**config.mk**
```make
export PLATFORM = asap7
export DESIGN_NAME = pipelined_vector_adder_flat
export DESIGN_NICKNAME = d
export VERILOG_FILES = /design/src/rtl/pipelined_vector_adder_if.sv /design/src/rtl/pipelined_vector_adder.sv /design/src/flat_wrapper.sv
export SDC_FILE = /design/constraint.sdc
export NUM_CORES = 1
export LEC_CHECK = 0
export ABC_AREA = 1
export CORE_MARGIN = 1
export CORE_UTILIZATION = 50
export CORNER = TC
export DETAILED_ROUTE_END_ITERATION = 12
export DONT_BUFFER_PORTS = 1
export PLACE_DENSITY_LB_ADDON = 0.25
export SKIP_LAST_GASP = 1
export SLEW_MARGIN = 10
export SYNTH_ARGS = -nofsm -noshare
export SYNTH_HDL_FRONTEND = slang
export SYNTH_SLANG_ARGS = --single-unit
```
**constraint.sdc**
```tcl
# times in ps, capacitances in fF
create_clock -name clk -period 1250 [get_ports clk]
set_input_delay 0 -clock clk [delete_from_list [all_inputs] [get_ports clk]]
set_output_delay 0 -clock clk [all_outputs]
set_load 1 [all_outputs]
```
**src/rtl/pipelined_vector_adder_if.sv**
```systemverilog
// Operand/result stream bundle for pipelined_vector_adder.
// The producer/consumer side uses master; the adder uses slave.
interface pipelined_vector_adder_if #(
   parameter int unsigned WIDTH = 32,
   parameter int unsigned LANES = 4
);
   logic                     in_valid;
   logic                     in_ready;
   logic [LANES*WIDTH-1:0]   a;
   logic [LANES*WIDTH-1:0]   b;
   logic                     sub;
   logic                     sat;
   logic                     out_valid;
   logic                     out_ready;
   logic [LANES*WIDTH-1:0]   sum;
   logic [LANES-1:0]         cout;
   logic [LANES-1:0]         ovf;

   modport master (
      output in_valid, a, b, sub, sat, out_ready,
      input  in_ready, out_valid, sum, cout, ovf
   );

   modport slave (
      input  in_valid, a, b, sub, sat, out_ready,
      output in_ready, out_valid, sum, cout, ovf
   );
endinterface

```
**src/rtl/pipelined_vector_adder.sv**
```systemverilog
// Multi-lane add/subtract with optional signed saturation.
// Each lane ripples its carry through SEGS pipeline stages of SW bits each.
module pipelined_vector_adder #(
   parameter int unsigned WIDTH = 32,
   parameter int unsigned LANES = 4,
   parameter int unsigned SEGS  = 4
) (
   input logic                    clk,
   input logic                    rst,
   pipelined_vector_adder_if.slave bus
);
   localparam int unsigned SW = WIDTH / SEGS;
   localparam int unsigned W  = LANES * WIDTH;

   logic adv;

   // Stage registers; index k holds the beat after segment k has been added.
   logic             vld_q [SEGS];
   logic             sat_q [SEGS];
   logic [W-1:0]     a_q   [SEGS];
   logic [W-1:0]     b_q   [SEGS];
   logic [W-1:0]     res_q [SEGS];
   logic [LANES-1:0] cy_q  [SEGS];
   logic [LANES-1:0] ovf_q [SEGS];

   // Stage inputs: the accepted beat for stage 0, the previous register otherwise.
   logic             vld_i [SEGS];
   logic             sat_i [SEGS];
   logic [W-1:0]     a_i   [SEGS];
   logic [W-1:0]     b_i   [SEGS];
   logic [W-1:0]     res_i [SEGS];
   logic [LANES-1:0] cy_i  [SEGS];

   assign adv          = !bus.out_valid || bus.out_ready;
   assign bus.in_ready = adv;

   for (genvar k = 0; k < SEGS; k++) begin : g_stage
      logic [W-1:0]     res_d;
      logic [LANES-1:0] cy_d;
      logic [LANES-1:0] ovf_d;

      if (k == 0) begin : g_head
         // B is inverted and sub seeds the carry, so subtraction needs no later flag.
         assign vld_i[k] = bus.in_valid;
         assign sat_i[k] = bus.sat;
         assign a_i[k]   = bus.a;
         assign b_i[k]   = bus.b ^ {W{bus.sub}};
         assign res_i[k] = '0;
         assign cy_i[k]  = {LANES{bus.sub}};
      end else begin : g_body
         assign vld_i[k] = vld_q[k-1];
         assign sat_i[k] = sat_q[k-1];
         assign a_i[k]   = a_q[k-1];
         assign b_i[k]   = b_q[k-1];
         assign res_i[k] = res_q[k-1];
         assign cy_i[k]  = cy_q[k-1];
      end

      always_comb begin
         logic [SW:0] seg;
         seg   = '0;
         res_d = res_i[k];
         cy_d  = '0;
         ovf_d = '0;
         for (int l = 0; l < LANES; l++) begin
            seg = {1'b0, a_i[k][l*WIDTH + k*SW +: SW]}
                + {1'b0, b_i[k][l*WIDTH + k*SW +: SW]}
                + (SW+1)'(cy_i[k][l]);
            res_d[l*WIDTH + k*SW +: SW] = seg[SW-1:0];
            cy_d[l] = seg[SW];
            // Carry into the segment MSB recovered as a ^ b ^ sum at that bit.
            ovf_d[l] = a_i[k][l*WIDTH + k*SW + SW - 1] ^ b_i[k][l*WIDTH + k*SW + SW - 1]
                     ^ seg[SW-1] ^ seg[SW];
            if (k == SEGS - 1 && sat_i[k] && ovf_d[l]) begin
               res_d[l*WIDTH +: WIDTH] = seg[SW-1] ? {1'b0, {(WIDTH-1){1'b1}}}
                                                   : {1'b1, {(WIDTH-1){1'b0}}};
            end
         end
      end

      always_ff @(posedge clk) begin
         if (rst) begin
            vld_q[k] <= 1'b0;
            sat_q[k] <= 1'b0;
            a_q[k]   <= '0;
            b_q[k]   <= '0;
            res_q[k] <= '0;
            cy_q[k]  <= '0;
            ovf_q[k] <= '0;
         end else if (adv) begin
            vld_q[k] <= vld_i[k];
            sat_q[k] <= sat_i[k];
            a_q[k]   <= a_i[k];
            b_q[k]   <= b_i[k];
            res_q[k] <= res_d;
            cy_q[k]  <= cy_d;
            ovf_q[k] <= ovf_d;
         end
      end
   end

   assign bus.out_valid = vld_q[SEGS-1];
   assign bus.sum       = res_q[SEGS-1];
   assign bus.cout      = cy_q[SEGS-1];
   assign bus.ovf       = ovf_q[SEGS-1];
endmodule

```
**src/flat_wrapper.sv**
```systemverilog
// flat-port wrapper written by rule: the top's interface ports become plain ports
module pipelined_vector_adder_flat 
#(
   parameter int unsigned WIDTH = 32,
   parameter int unsigned LANES = 4,
   parameter int unsigned SEGS  = 4
)
  (clk, rst, bus_in_valid, bus_a, bus_b, bus_sub, bus_sat, bus_out_ready, bus_in_ready, bus_out_valid, bus_sum, bus_cout, bus_ovf);
  pipelined_vector_adder_if #(.WIDTH(WIDTH), .LANES(LANES)) bus_i ();
  input logic clk;
  input logic rst;
  input wire logic [$bits(bus_i.in_valid)-1:0] bus_in_valid;
  input wire logic [$bits(bus_i.a)-1:0] bus_a;
  input wire logic [$bits(bus_i.b)-1:0] bus_b;
  input wire logic [$bits(bus_i.sub)-1:0] bus_sub;
  input wire logic [$bits(bus_i.sat)-1:0] bus_sat;
  input wire logic [$bits(bus_i.out_ready)-1:0] bus_out_ready;
  output wire logic [$bits(bus_i.in_ready)-1:0] bus_in_ready;
  output wire logic [$bits(bus_i.out_valid)-1:0] bus_out_valid;
  output wire logic [$bits(bus_i.sum)-1:0] bus_sum;
  output wire logic [$bits(bus_i.cout)-1:0] bus_cout;
  output wire logic [$bits(bus_i.ovf)-1:0] bus_ovf;
  assign bus_i.in_valid = bus_in_valid;
  assign bus_i.a = bus_a;
  assign bus_i.b = bus_b;
  assign bus_i.sub = bus_sub;
  assign bus_i.sat = bus_sat;
  assign bus_i.out_ready = bus_out_ready;
  assign bus_in_ready = bus_i.in_ready;
  assign bus_out_valid = bus_i.out_valid;
  assign bus_sum = bus_i.sum;
  assign bus_cout = bus_i.cout;
  assign bus_ovf = bus_i.ovf;
  pipelined_vector_adder #(.WIDTH(WIDTH), .LANES(LANES), .SEGS(SEGS)) u_core (.clk(clk), .rst(rst), .bus(bus_i));
endmodule
```
== Yosys cells after proc, flatten, opt, wreduce, memory -nomap -nowiden ==
Memories as Yosys holds them, arrays and structs flattened.
Cells that the tools add are included.

* Reduce and logical (&&, ||, !) cells: 6
* Bitwise operators: 77
* Add/subtract/negate cells: 32
* Multiplexer cells: 41

{| class="wikitable"
|+ Operators by type and width
! cell !! count
|-
| $mux W128 || 12
|-
| $mux W32 || 8
|-
| $add A8 B8 Y9 || 16
|-
| $add A9 B1 Y9 || 16
|-
| $xor A128 B128 Y128 || 1
|-
| $xor A1 B1 Y1 || 48
|-
| $mux W4 || 8
|-
| $or A1 B1 Y1 || 28
|-
| $mux W1 || 13
|-
| $logic_and A1 B1 Y1 || 4
|-
| $logic_not A1 Y1 || 1
|-
| $logic_or A1 B1 Y1 || 1
|}

* Bits in writable memories: 1,576
* Word-level logic and storage cells: 163
* Bits in registers: 0
* Memories: 7

{| class="wikitable"
|+ Memory list
! memory !! depth !! width !! read ports !! clocked after Yosys merged registers in !! wr ports !! line !! text
|-
| u_core.a_q || 4 || 128 || 3 || 0 || 4 || pipelined_vector_adder.sv:20 || <nowiki>logic [W-1:0] a_q [SEGS];</nowiki>
|-
| u_core.b_q || 4 || 128 || 3 || 0 || 4 || pipelined_vector_adder.sv:21 || <nowiki>logic [W-1:0] b_q [SEGS];</nowiki>
|-
| u_core.res_q || 4 || 128 || 4 || 0 || 4 || pipelined_vector_adder.sv:22 || <nowiki>logic [W-1:0] res_q [SEGS];</nowiki>
|-
| u_core.cy_q || 4 || 4 || 4 || 0 || 4 || pipelined_vector_adder.sv:23 || <nowiki>logic [LANES-1:0] cy_q [SEGS];</nowiki>
|-
| u_core.ovf_q || 4 || 4 || 1 || 0 || 4 || pipelined_vector_adder.sv:24 || <nowiki>logic [LANES-1:0] ovf_q [SEGS];</nowiki>
|-
| u_core.sat_q || 4 || 1 || 3 || 0 || 4 || pipelined_vector_adder.sv:19 || <nowiki>logic sat_q [SEGS];</nowiki>
|-
| +1 memories || -- || -- || -- || -- || -- || -- ||
|}

== Depth between registers and ports, before layout ==
Gate-level depths: netlist of run 1.
An unclocked memory read counts as a cell.

* Word-level depth: 8
* Mapped depth: 18

== Worst setup path after synthesis of run 1 ==
Ideal clock, no wire load.

* Kind: input to register
* Start point: input bus_sub
* End point: memory u_core.cy_q[0][0]
* Stages on the path: 17
* Arrival: 424.3 ps
* Buffers on the path: 5
* Library setup time: 21.3 ps
* Setup slack: 804.4 ps
* Cells stage by stage: BUFx3 BUFx2 BUFx2 BUFx3 BUFx2 XOR2x2 FAx1 INVx1 FAx1 INVx1 FAx1 INVx1 AO21x1 AOI21x1 OR3x1 AND3x1 OAI22x1

{| class="wikitable"
|+ RTL lines
! element !! line !! text
|-
| start, declared || flat_wrapper.sv:15 || <nowiki>input wire logic [$bits(bus_i.sub)-1:0] bus_sub;</nowiki>
|-
| end, declared || pipelined_vector_adder.sv:23 ||
|}

==> results of run 1 <==
cell type report:
type | count | area, sq um | share of cell area (%)
Timing Repair Buffer | 1399 | 107 | 17.9
Inverter | 572 | 25.2 | 4.24
Sequential cell | 731 | 213 | 35.9
Clock inverter | 7 | 0.977 | 0.164
Tap cell | 286 | 8.34 | 1.40
Clock buffer | 68 | 17.2 | 2.89
Multi-Input combinational cell | 1812 | 223 | 37.5
where the power goes:
group,switching [mW],internal (mW),total [mW]
Clock,0.246,0.289,0.535
Sequential,0.0336,0.750,0.783
Combinational,0.121,0.160,0.281
metal layers:
layer | global-route usage, % | wire (microns)
M2 | 24.7 | 4020
M3 | 21.7 | 5470
M4 | 3.67 | 1090
M5 | 2.09 | 323
M6 | 0 | 0
M7 | 0 | 0
cells by family (layout without fill, tap and decap cells):
logic type,Yosys count,count (layout),share of synthesized area [%]
adders and majority gates,69,69,2.70
buffers and inverters,785,2046,8.80
DFF,731,731,44.6
and+or+nand+nor,515,515,9.56
xor gates and xnor gates,234,234,7.85
AOI/OAI and AO/OA,994,994,26.5
worst paths after layout:
check	startpoint	end	cells after the start
setup / recovery	u_core.vld_q[3]$_DFFE_PP_	u_core.cy_q[0][3]$_SDFFCE_PN0P_	10
hold / removal	bus_b[46]	u_core.b_q[0][46]$_SDFFCE_PN0P_	7
hold reg to reg	u_core.a_q[0][55]$_SDFFCE_PN0P_	u_core.a_q[0][183]$_SDFFCE_PN0P_	1
setup reg to reg	u_core.vld_q[3]$_DFFE_PP_	u_core.cy_q[0][3]$_SDFFCE_PN0P_	10
layout by cell type (no fill, tap or decap), types with 47 or more instances in the layout:
| master | n |
|---|---|
| AOI21x1 | 150 |
| NAND2x1 | 336 |
| AO21x1 | 47 |
| OAI21x1 | 170 |
| FAx1 | 53 |
| XOR2x2 | 151 |
| DFFHQNx1 | 731 |
| BUFx2 | 1383 |
| OAI22x1 | 273 |
| AO22x1 | 298 |
| INVx1 | 567 |
| NOR2x1 | 96 |
| XNOR2x2 | 83 |
sequential cells by signal, summed over array words and instances (netlist names):
register      cells
u_core.vld_q      4
u_core.sat_q      3
u_core.res_q    320
u_core.a_q      192
u_core.cy_q      16
u_core.b_q      192
u_core.ovf_q      4
what timing repair did:
action | in CTS | in global routing
hold buffers | 702 | 671
gates resized for setup | 0 | 0
endpoints found under the hold margin | 294 | 218
worst min-delay path: stages:
cell	delay, ps
BUFx2	14
BUFx2	17
BUFx2	17
XNOR2x2	22
BUFx2	18
OAI22x1	8
BUFx2	18
==> flow_summary.ini, run 1 <==
[status]
status = complete, but fails checks
violations = max-slew violations

[critical_path]
endpoint_kind = flop
worstPathRequired_ps = 1335
path_max_fanout = 71
startpoint_type = flop
critical_path_arrival_ps = 918
slowest_stage = BUFx3
cp_cell_sequence = NOR2x1, AND2x2, INVx4, BUFx10, BUFx24, BUFx3, OAI22x1, BUFx2, BUFx2, BUFx2
reg2reg_slack_ps = 417
crit_type = flop to flop
critPathMostFrequentCell = BUFx2
cp_slowest_stage_delay_ps = 105
crit_family = buffers and inverters
cp.buffers_inverters = 7

[clocking]
root_buffer = BUFx8
clkTransAtPathRegs_ps = 18
cts_made_buffers = 41
clk_latency_ps = 99
cts_setup_buffers = 0
ctsLongestPathBuffers = 3
cts.sinks = 731
htreeDepth = 2
cts_tree = done

[synthesis]
yosysSeqAreaShare_pct = 44.6
synthesis.nets = 3643
ys.flop_type = DFFHQNx1
ys_ff_latch = 731
syn_avg_cell_area_sq_um = 0.144
post-synth-top-count-cell = DFFHQNx1
yosys-top-cells-count = DFFHQNx1 (731), INVx1 (570), NAND2x1 (336)
synth_area_sq_um = 478
ys_async_sr_fraction_pct = 0
synth_top_area_share_pct = 44.6
synthTopCellsByArea = DFFHQNx1 (45%), OAI22x1 (8.3%), AO22x1 (8.2%)
ys_types = 35
synthCells = 3328
synth_top_area_cell = DFFHQNx1
yosysWarnings = 1

[placement]
numPortBuffers = 0
pre_cts_ws_ps = 609
placed_area_sq_um = 472
place_inst = 3418
dp_hpwl_microns = 6450
routabilityCongestion = 0.557

[layout]
fin_util_pct = 62.5
antennaDiodeCount = 0
design_area_sq_um = 594
drive_gt1_share_pct = 39.3
fin_nets = 4872
fillers = 4190
area_growth_pct = 24.3
layout.cells.non_filler = 4875

[route]
drt-initial-drc-count = 561
antenna_left = 0
dr.pass1.iters = 4
vias = 34106
drc = 0
wl_per_cell_microns = 2.24
viasPerCell = 7.00
routed_wl_microns = 10900

[sta]
slew_violations = 37
tns_ps = 0
clock_skew_ps = 11.7
relSlewSlack_pct = -22.4
min_period_ps = 833
setup_violations = 0
hold_viol = 0
rsz0062_at_grt = no
worst_slack_ps = 417
hold_ws_ps = 4.19
tightest_slew_ps = 392
maxClockFrequency_mhz = 1200
finalCritPeriodShare_pct = 66.6

[power_and_ir_drop]
irDropWorstVdd_uv = 1840
power_density_nw_per_um2 = 2690
p_leak_nw = 495
finalPower_mw = 1.60

[floorplanning]
ios = 400
dieArea_sq_um = 1080
core_area_sq_um = 951
initial_core_util_pct = 50.3
fp.dieW_microns = 32.9
die_h_microns = 32.9
rows = 114

[worst_hold_path]
hold_class = input port to flop

[global_routing]
grt.overflow.total = 0
grt_pass1_vias = 29167
gr-usage-all-layers_pct = 10.7
grt_max_degree = 158
grt_pass1_wl_microns = 15200

[run]
maxCapViolations = 0
Power figures use the tool's default switching activity.
==> inputs of run 2 (changes only) <==
Settings changed: ABC_AREA 1 to 0.
Clock period 1250 ps to 680 ps, I/O delays scaled along.
==> run 2 against run 1 <==
The run still ends with max-slew violations unresolved. Count of clock-buffer cells in the layout fell by 1. Critical path type unchanged. Setup slack worse by 310 ps. Largest cell class unchanged. Wire length grew 8.9%. Cell count is 0.68% lower. Register-to-register slack worse by 310 ps.
==> flow_summary.ini, run 2 <==
[sta]
hold_ws_ps = 6.99
min_period_ps = 569
clock_skew_ps = 11.0
hold_viol = 0
finalCritPeriodShare_pct = 83.7
maxClockFrequency_mhz = 1760
slew_violations = 34
setup_violations = 0
tightest_slew_ps = 330
tns_ps = 0
rsz0062_at_grt = no
relSlewSlack_pct = -3.11
worst_slack_ps = 111

[global_routing]
grt_pass1_vias = 29320
grt.overflow.total = 0
grt_pass1_wl_microns = 16400
gr-usage-all-layers_pct = 11.1
grt_max_degree = 175

[synthesis]
synthTopCellsByArea = DFFHQNx1 (42%), OA211x2 (13%), NAND2x1 (9.1%)
post-synth-top-count-cell = DFFHQNx1
synth_top_area_share_pct = 42.5
yosysSeqAreaShare_pct = 42.5
yosys-top-cells-count = DFFHQNx1 (731), OA211x2 (581), NAND2x1 (523)
ys_types = 39
ys_async_sr_fraction_pct = 0
synth_area_sq_um = 502
synth_top_area_cell = DFFHQNx1
synthesis.nets = 3886
synthCells = 3571
ys_ff_latch = 731
syn_avg_cell_area_sq_um = 0.141
yosysWarnings = 1
ys.flop_type = DFFHQNx1

[critical_path]
slowest_stage = BUFx24
cp_slowest_stage_delay_ps = 73
cp.buffers_inverters = 6
startpoint_type = flop
endpoint_kind = flop
critical_path_arrival_ps = 653
worstPathRequired_ps = 764
crit_family = buffers and inverters
reg2reg_slack_ps = 111
cp_cell_sequence = NOR2x2, INVx4, BUFx10, BUFx24, BUFx24, NAND2x1, BUFx2, OA211x2, BUFx2
crit_type = flop to flop
path_max_fanout = 92

[floorplanning]
core_area_sq_um = 1000
dieArea_sq_um = 1130
die_h_microns = 33.7
rows = 117
ios = 400
fp.dieW_microns = 33.7
initial_core_util_pct = 50.2

[placement]
dp_hpwl_microns = 7100
pre_cts_ws_ps = 156
numPortBuffers = 0
routabilityCongestion = 0.559

[clocking]
clkTransAtPathRegs_ps = 18
ctsLongestPathBuffers = 3
cts_made_buffers = 41
cts_setup_buffers = 0
htreeDepth = 2
clk_latency_ps = 102
cts.sinks = 731
cts_tree = done
root_buffer = BUFx8

[layout]
largest_reg_flops = 320
antennaDiodeCount = 0
fin_nets = 4832
drive_gt1_share_pct = 53.7
final_common_cell = BUFx2
area_growth_pct = 19.2
mostFrequentLayoutCells = BUFx2 (1173), DFFHQNx1 (730), OA211x2 (581)
fillers = 4540
largest_register = u_core.res_q
reg_top3 = u_core.res_q (320), u_core.a_q (192), u_core.b_q (192)

[worst_hold_path]
hold_class = input port to flop

[route]
viasPerCell = 7.45
dr.pass1.iters = 4
drc = 0
antenna_left = 0
wl_per_cell_microns = 2.45
vias = 36093
drt-initial-drc-count = 1250
routed_wl_microns = 11900

[run]
maxCapViolations = 0

[power_and_ir_drop]
p_leak_nw = 530
irDropWorstVdd_uv = 3030
power_density_nw_per_um2 = 5180

[status]
status = complete, but fails checks
violations = max-slew violations
[run 2: cell type report]
| class | count | area [sq um] | share of cell area, % |
|---|---|---|---|
| clock inverter | 8 | 1.91 | 0.319 |
| inverter | 482 | 21.2 | 3.54 |
| sequential | 731 | 213 | 35.6 |
| tap | 293 | 8.54 | 1.43 |
| timing repair buffer | 1194 | 90.5 | 15.1 |
| multi-input combinational | 2067 | 246 | 41.1 |
| clock buffer | 67 | 16.9 | 2.82 |
[run 2: timing repair]
| item | CTS | global route |
|---|---|---|
| hold buffers | 736 | 433 |
| setup endpoints to repair | 0 | 0 |
| hold endpoints to repair | 350 | 177 |
[run 2: metrics by stage]
step / area, sq um / total power [mW] / cells / util (%)
after global routing: 598 / 3.17 / 4842 / 59.8
after floorplan: 502 / 1.91 / 3571 / -
after global placement: 491 / 1.95 / 3592 / 49.2
after detailed placement: 492 / 1.95 / 3594 / 49.2
after CTS: 565 / 3.04 / 4405 / 56.5
final: 598 / 3.10 / 4842 / 59.8
[run 2: worst paths after layout]
kind	startpoint	to	cells past startpoint
max reg2reg	u_core.vld_q[3]$_DFFE_PP_	u_core.b_q[0][40]$_SDFFCE_PN0P_	9
max	u_core.vld_q[3]$_DFFE_PP_	u_core.b_q[0][40]$_SDFFCE_PN0P_	9
min reg2reg	u_core.cy_q[1][1]$_SDFFCE_PN0P_	u_core.cy_q[1][1]$_SDFFCE_PN0P_	1
min	bus_b[124]	u_core.b_q[0][124]$_SDFFCE_PN0P_	7
[run 2: logic make-up after synthesis]
logic type	Yosys count	share of synthesized area (%)
buffers and inverters	773	8.54
AO/OA/AOI/OAI	928	23.2
adder cells (fa/ha/maj)	129	4.14
AND/OR/NAND/NOR	735	12.9
XOR/XNOR	275	8.79
flip-flops	731	42.5
[run 2: worst min-delay path, cell delays in order]
cell and delay, ps:
BUFx2 14, XNOR2x2 21, BUFx2 16, NAND2x1 6, BUFx2 17, OA211x2 31
BUFx2 18
[run 2: where the power goes]
part / internal, mW / switching (mW) / total (mW) / leakage (nW)
Clock: 0.525 / 0.467 / 0.992 / 27.5
Sequential: 1.41 / 0.0749 / 1.49 / 164
Combinational: 0.374 / 0.246 / 0.620 / 338
[run 2: metal layers]
layer / vias up / track usage [%] / routed length (microns)
M6: 0 / 0 / 0
M3: 2139 / 20.1 / 5530
M4: 335 / 3.25 / 1130
M5: 0 / 2.78 / 370
M1: 13756 / - / -
M2: 19863 / 28.7 / 4850
M7: - / 0 / 0
==> inputs of run 3 (changes only) <==
Clock period 680 ps to 460 ps, I/O delays scaled along.
==> run 3 against run 2 <==
The flow finishes with violations (max-slew violations, negative setup slack). Sequential cell count did not move. Die area did not move. Combinational power grew 47%. Hold slack got worse by 2.4 ps. Via count shrank 0.34%. Critical endpoint is now u_core.a_q[0][85]$_SDFFCE_PN0P_.
==> flow_summary.ini, run 3 (synthesis gave the netlist of run 2 again) <==
[floorplanning]
initial_core_util_pct = 50.2
ios = 400
die_h_microns = 33.7
core_area_sq_um = 1000
dieArea_sq_um = 1130
rows = 117
fp.dieW_microns = 33.7

[global_routing]
grt.overflow.total = 0
grt_pass1_vias = 29436
grt_pass1_wl_microns = 16500
gr-usage-all-layers_pct = 11.2
grt_max_degree = 138

[route]
vias = 35971
routed_wl_microns = 12000
dr.pass1.iters = 4
wl_per_cell_microns = 2.47
viasPerCell = 7.42
m4RoutedLength_microns = 1230
top_layer = M6
drc = 0
drt-initial-drc-count = 1179
antenna_left = 0
m2_length_microns = 4800
wl_m3_microns = 5530

[power_and_ir_drop]
share_seq_of_total_power_pct = 48.5
p_switching_mw = 1.16
intPower_mw = 3.37
finalPower_mw = 4.53
p_leak_nw = 529
power_density_nw_per_um2 = 7590
irDropWorstVdd_uv = 5250
pwr-share-comb_pct = 20.2
sw_frac_of_total_pct = 25.6
clockPowerShare_pct = 31.4

[critical_path]
startpoint_type = flop
critPathMostFrequentCell = BUFx2
endpoint = u_core.a_q[0][85]$_SDFFCE_PN0P_
crit_type = flop to flop
reg2reg_from = u_core.vld_q[3]$_DFFE_PP_
cp_cell_sequence = NOR2x2, BUFx2, BUFx6f, BUFx10, NAND2x1, OA211x2, BUFx2, BUFx2, BUFx2
r2r-end = u_core.a_q[0][85]$_SDFFCE_PN0P_
slowest_stage = DFFHQNx1
path_max_fanout = 136
cp.buffers_inverters = 6
endpoint_kind = flop
cp_slowest_stage_delay_ps = 72
cp-startpoint = u_core.vld_q[3]$_DFFE_PP_
path_depth = 9
critical_path_arrival_ps = 566
worstPathRequired_ps = 545
reg2regPathDepth = 9
crit_family = buffers and inverters
reg2reg_slack_ps = -21

[sta]
setup_violations = 24
tightest_slew_ps = 324
hold_viol = 0
clock_skew_ps = 11.4
min_period_ps = 481
hold_ws_ps = 4.60
relSlewSlack_pct = -1.24
tns_ps = -251
slew_violations = 9
maxClockFrequency_mhz = 2080
finalCritPeriodShare_pct = 105
worst_slack_ps = -21.3

[layout]
fillers = 4606
design_area_sq_um = 597
area_growth_pct = 18.9
largest_register = u_core.res_q
fin_util_pct = 59.7
seq_area_sq_um = 213
drive_gt1_share_pct = 53.8
multiInputGateArea_sq_um = 247
largest_reg_flops = 320
mostFrequentLayoutCells = BUFx2 (1153), DFFHQNx1 (730), OA211x2 (586)
reg_top3 = u_core.res_q (320), u_core.a_q (192), u_core.b_q (192)
antennaDiodeCount = 0
final_common_cell = BUFx2
fin_nets = 4834

[clocking]
cts_tree = done
ctsLongestPathBuffers = 3
htreeDepth = 2
cts.sinks = 731
clkTransAtPathRegs_ps = 22
clk_latency_ps = 102
root_buffer = BUFx8
cts_made_buffers = 41

[placement]
dp_hpwl_microns = 7320
numPortBuffers = 0
routabilityCongestion = 0.567
placed_area_sq_um = 494

[run]
maxCapViolations = 0

[worst_hold_path]
hold_class = input port to flop
whs_path_depth = 6

[status]
violations = max-slew violations, negative setup slack
status = complete, but fails checks
run 3: changes by cell type in the layout (fill, tap and decap cells not counted):
cell / before / now
BUFx2: 1173 / 1153
OA211x2: 581 / 586
BUFx24: 7 / 4
BUFx4f: 5 / 9
BUFx6f: 8 / 16
BUFx3: 8 / 21
CKINVDCx6p67: 2 / 0
INVx3: 1 / 7
BUFx10: 16 / 8
run 3: cell type report:
class                      instances  area share, %
multi-input combinational       2072           41.3
inverter                         482           3.55
sequential                       731           35.7
timing repair buffer            1191           15.0
tap                              293           1.43
clock inverter                    12          0.276
clock buffer                      64           2.68
run 3: per-layer routing:
| metal | vias to the layer above | global-route usage [%] |
|---|---|---|
| M7 | - | 0 |
| M6 | 0 | 0.0432 |
| M5 | 6 | 3.00 |
| M4 | 342 | 3.23 |
| M3 | 2129 | 20.1 |
| M2 | 19717 | 29.1 |
| M1 | 13777 | - |
run 3: power groups by stage:
stage,sequential (mW),clock [mW],combinational [mW]
4_1_cts,2.20,1.43,0.825
2_1_floorplan,2.23,0,0.596
3_5_place_dp,2.26,0,0.634
5_1_grt,2.20,1.49,0.952
3_3_place_gp,2.26,0,0.632
6_report,2.20,1.42,0.913
run 3: how the worst min path moves through the flow:
stage	from	to	slack, ps
floorplan	bus_a[106]	u_core.a_q[0][106]$_SDFFCE_PN0P_	19
global placement	rst	u_core.vld_q[3]$_DFFE_PP_	9
detailed placement	rst	u_core.vld_q[3]$_DFFE_PP_	11
CTS	bus_a[46]	u_core.a_q[0][46]$_SDFFCE_PN0P_	-66
global route	bus_a[4]	u_core.res_q[0][5]$_SDFFCE_PN0P_	-0.6
finish	bus_a[4]	u_core.res_q[0][5]$_SDFFCE_PN0P_	5
run 3: what timing repair did:
item / CTS / global route
setup buffers: 0 / 2
hold buffers: 739 / 407
endpoints found under the setup margin: 52 / 50
gates cloned: 2 / 3
pin swaps: 0 / 2
endpoints found under the hold margin: 351 / 163
run 3: worst register-to-register path: cells and delay by family (launching register included):
family                 cells  stage delay (ps)
DFF                        1               72
and+or+nand+nor            2              176
AOI/OAI and AO/OA          1               37
buffers and inverters      6              181
run 3: metrics by stage:
stage,instances,worst slack [ps]
final,4845,-21.3
after global routing,4845,-1.24
after CTS,4431,10.5
after detailed placement,3614,4.73
after global placement,3614,11.6
after floorplan,3571,0.308
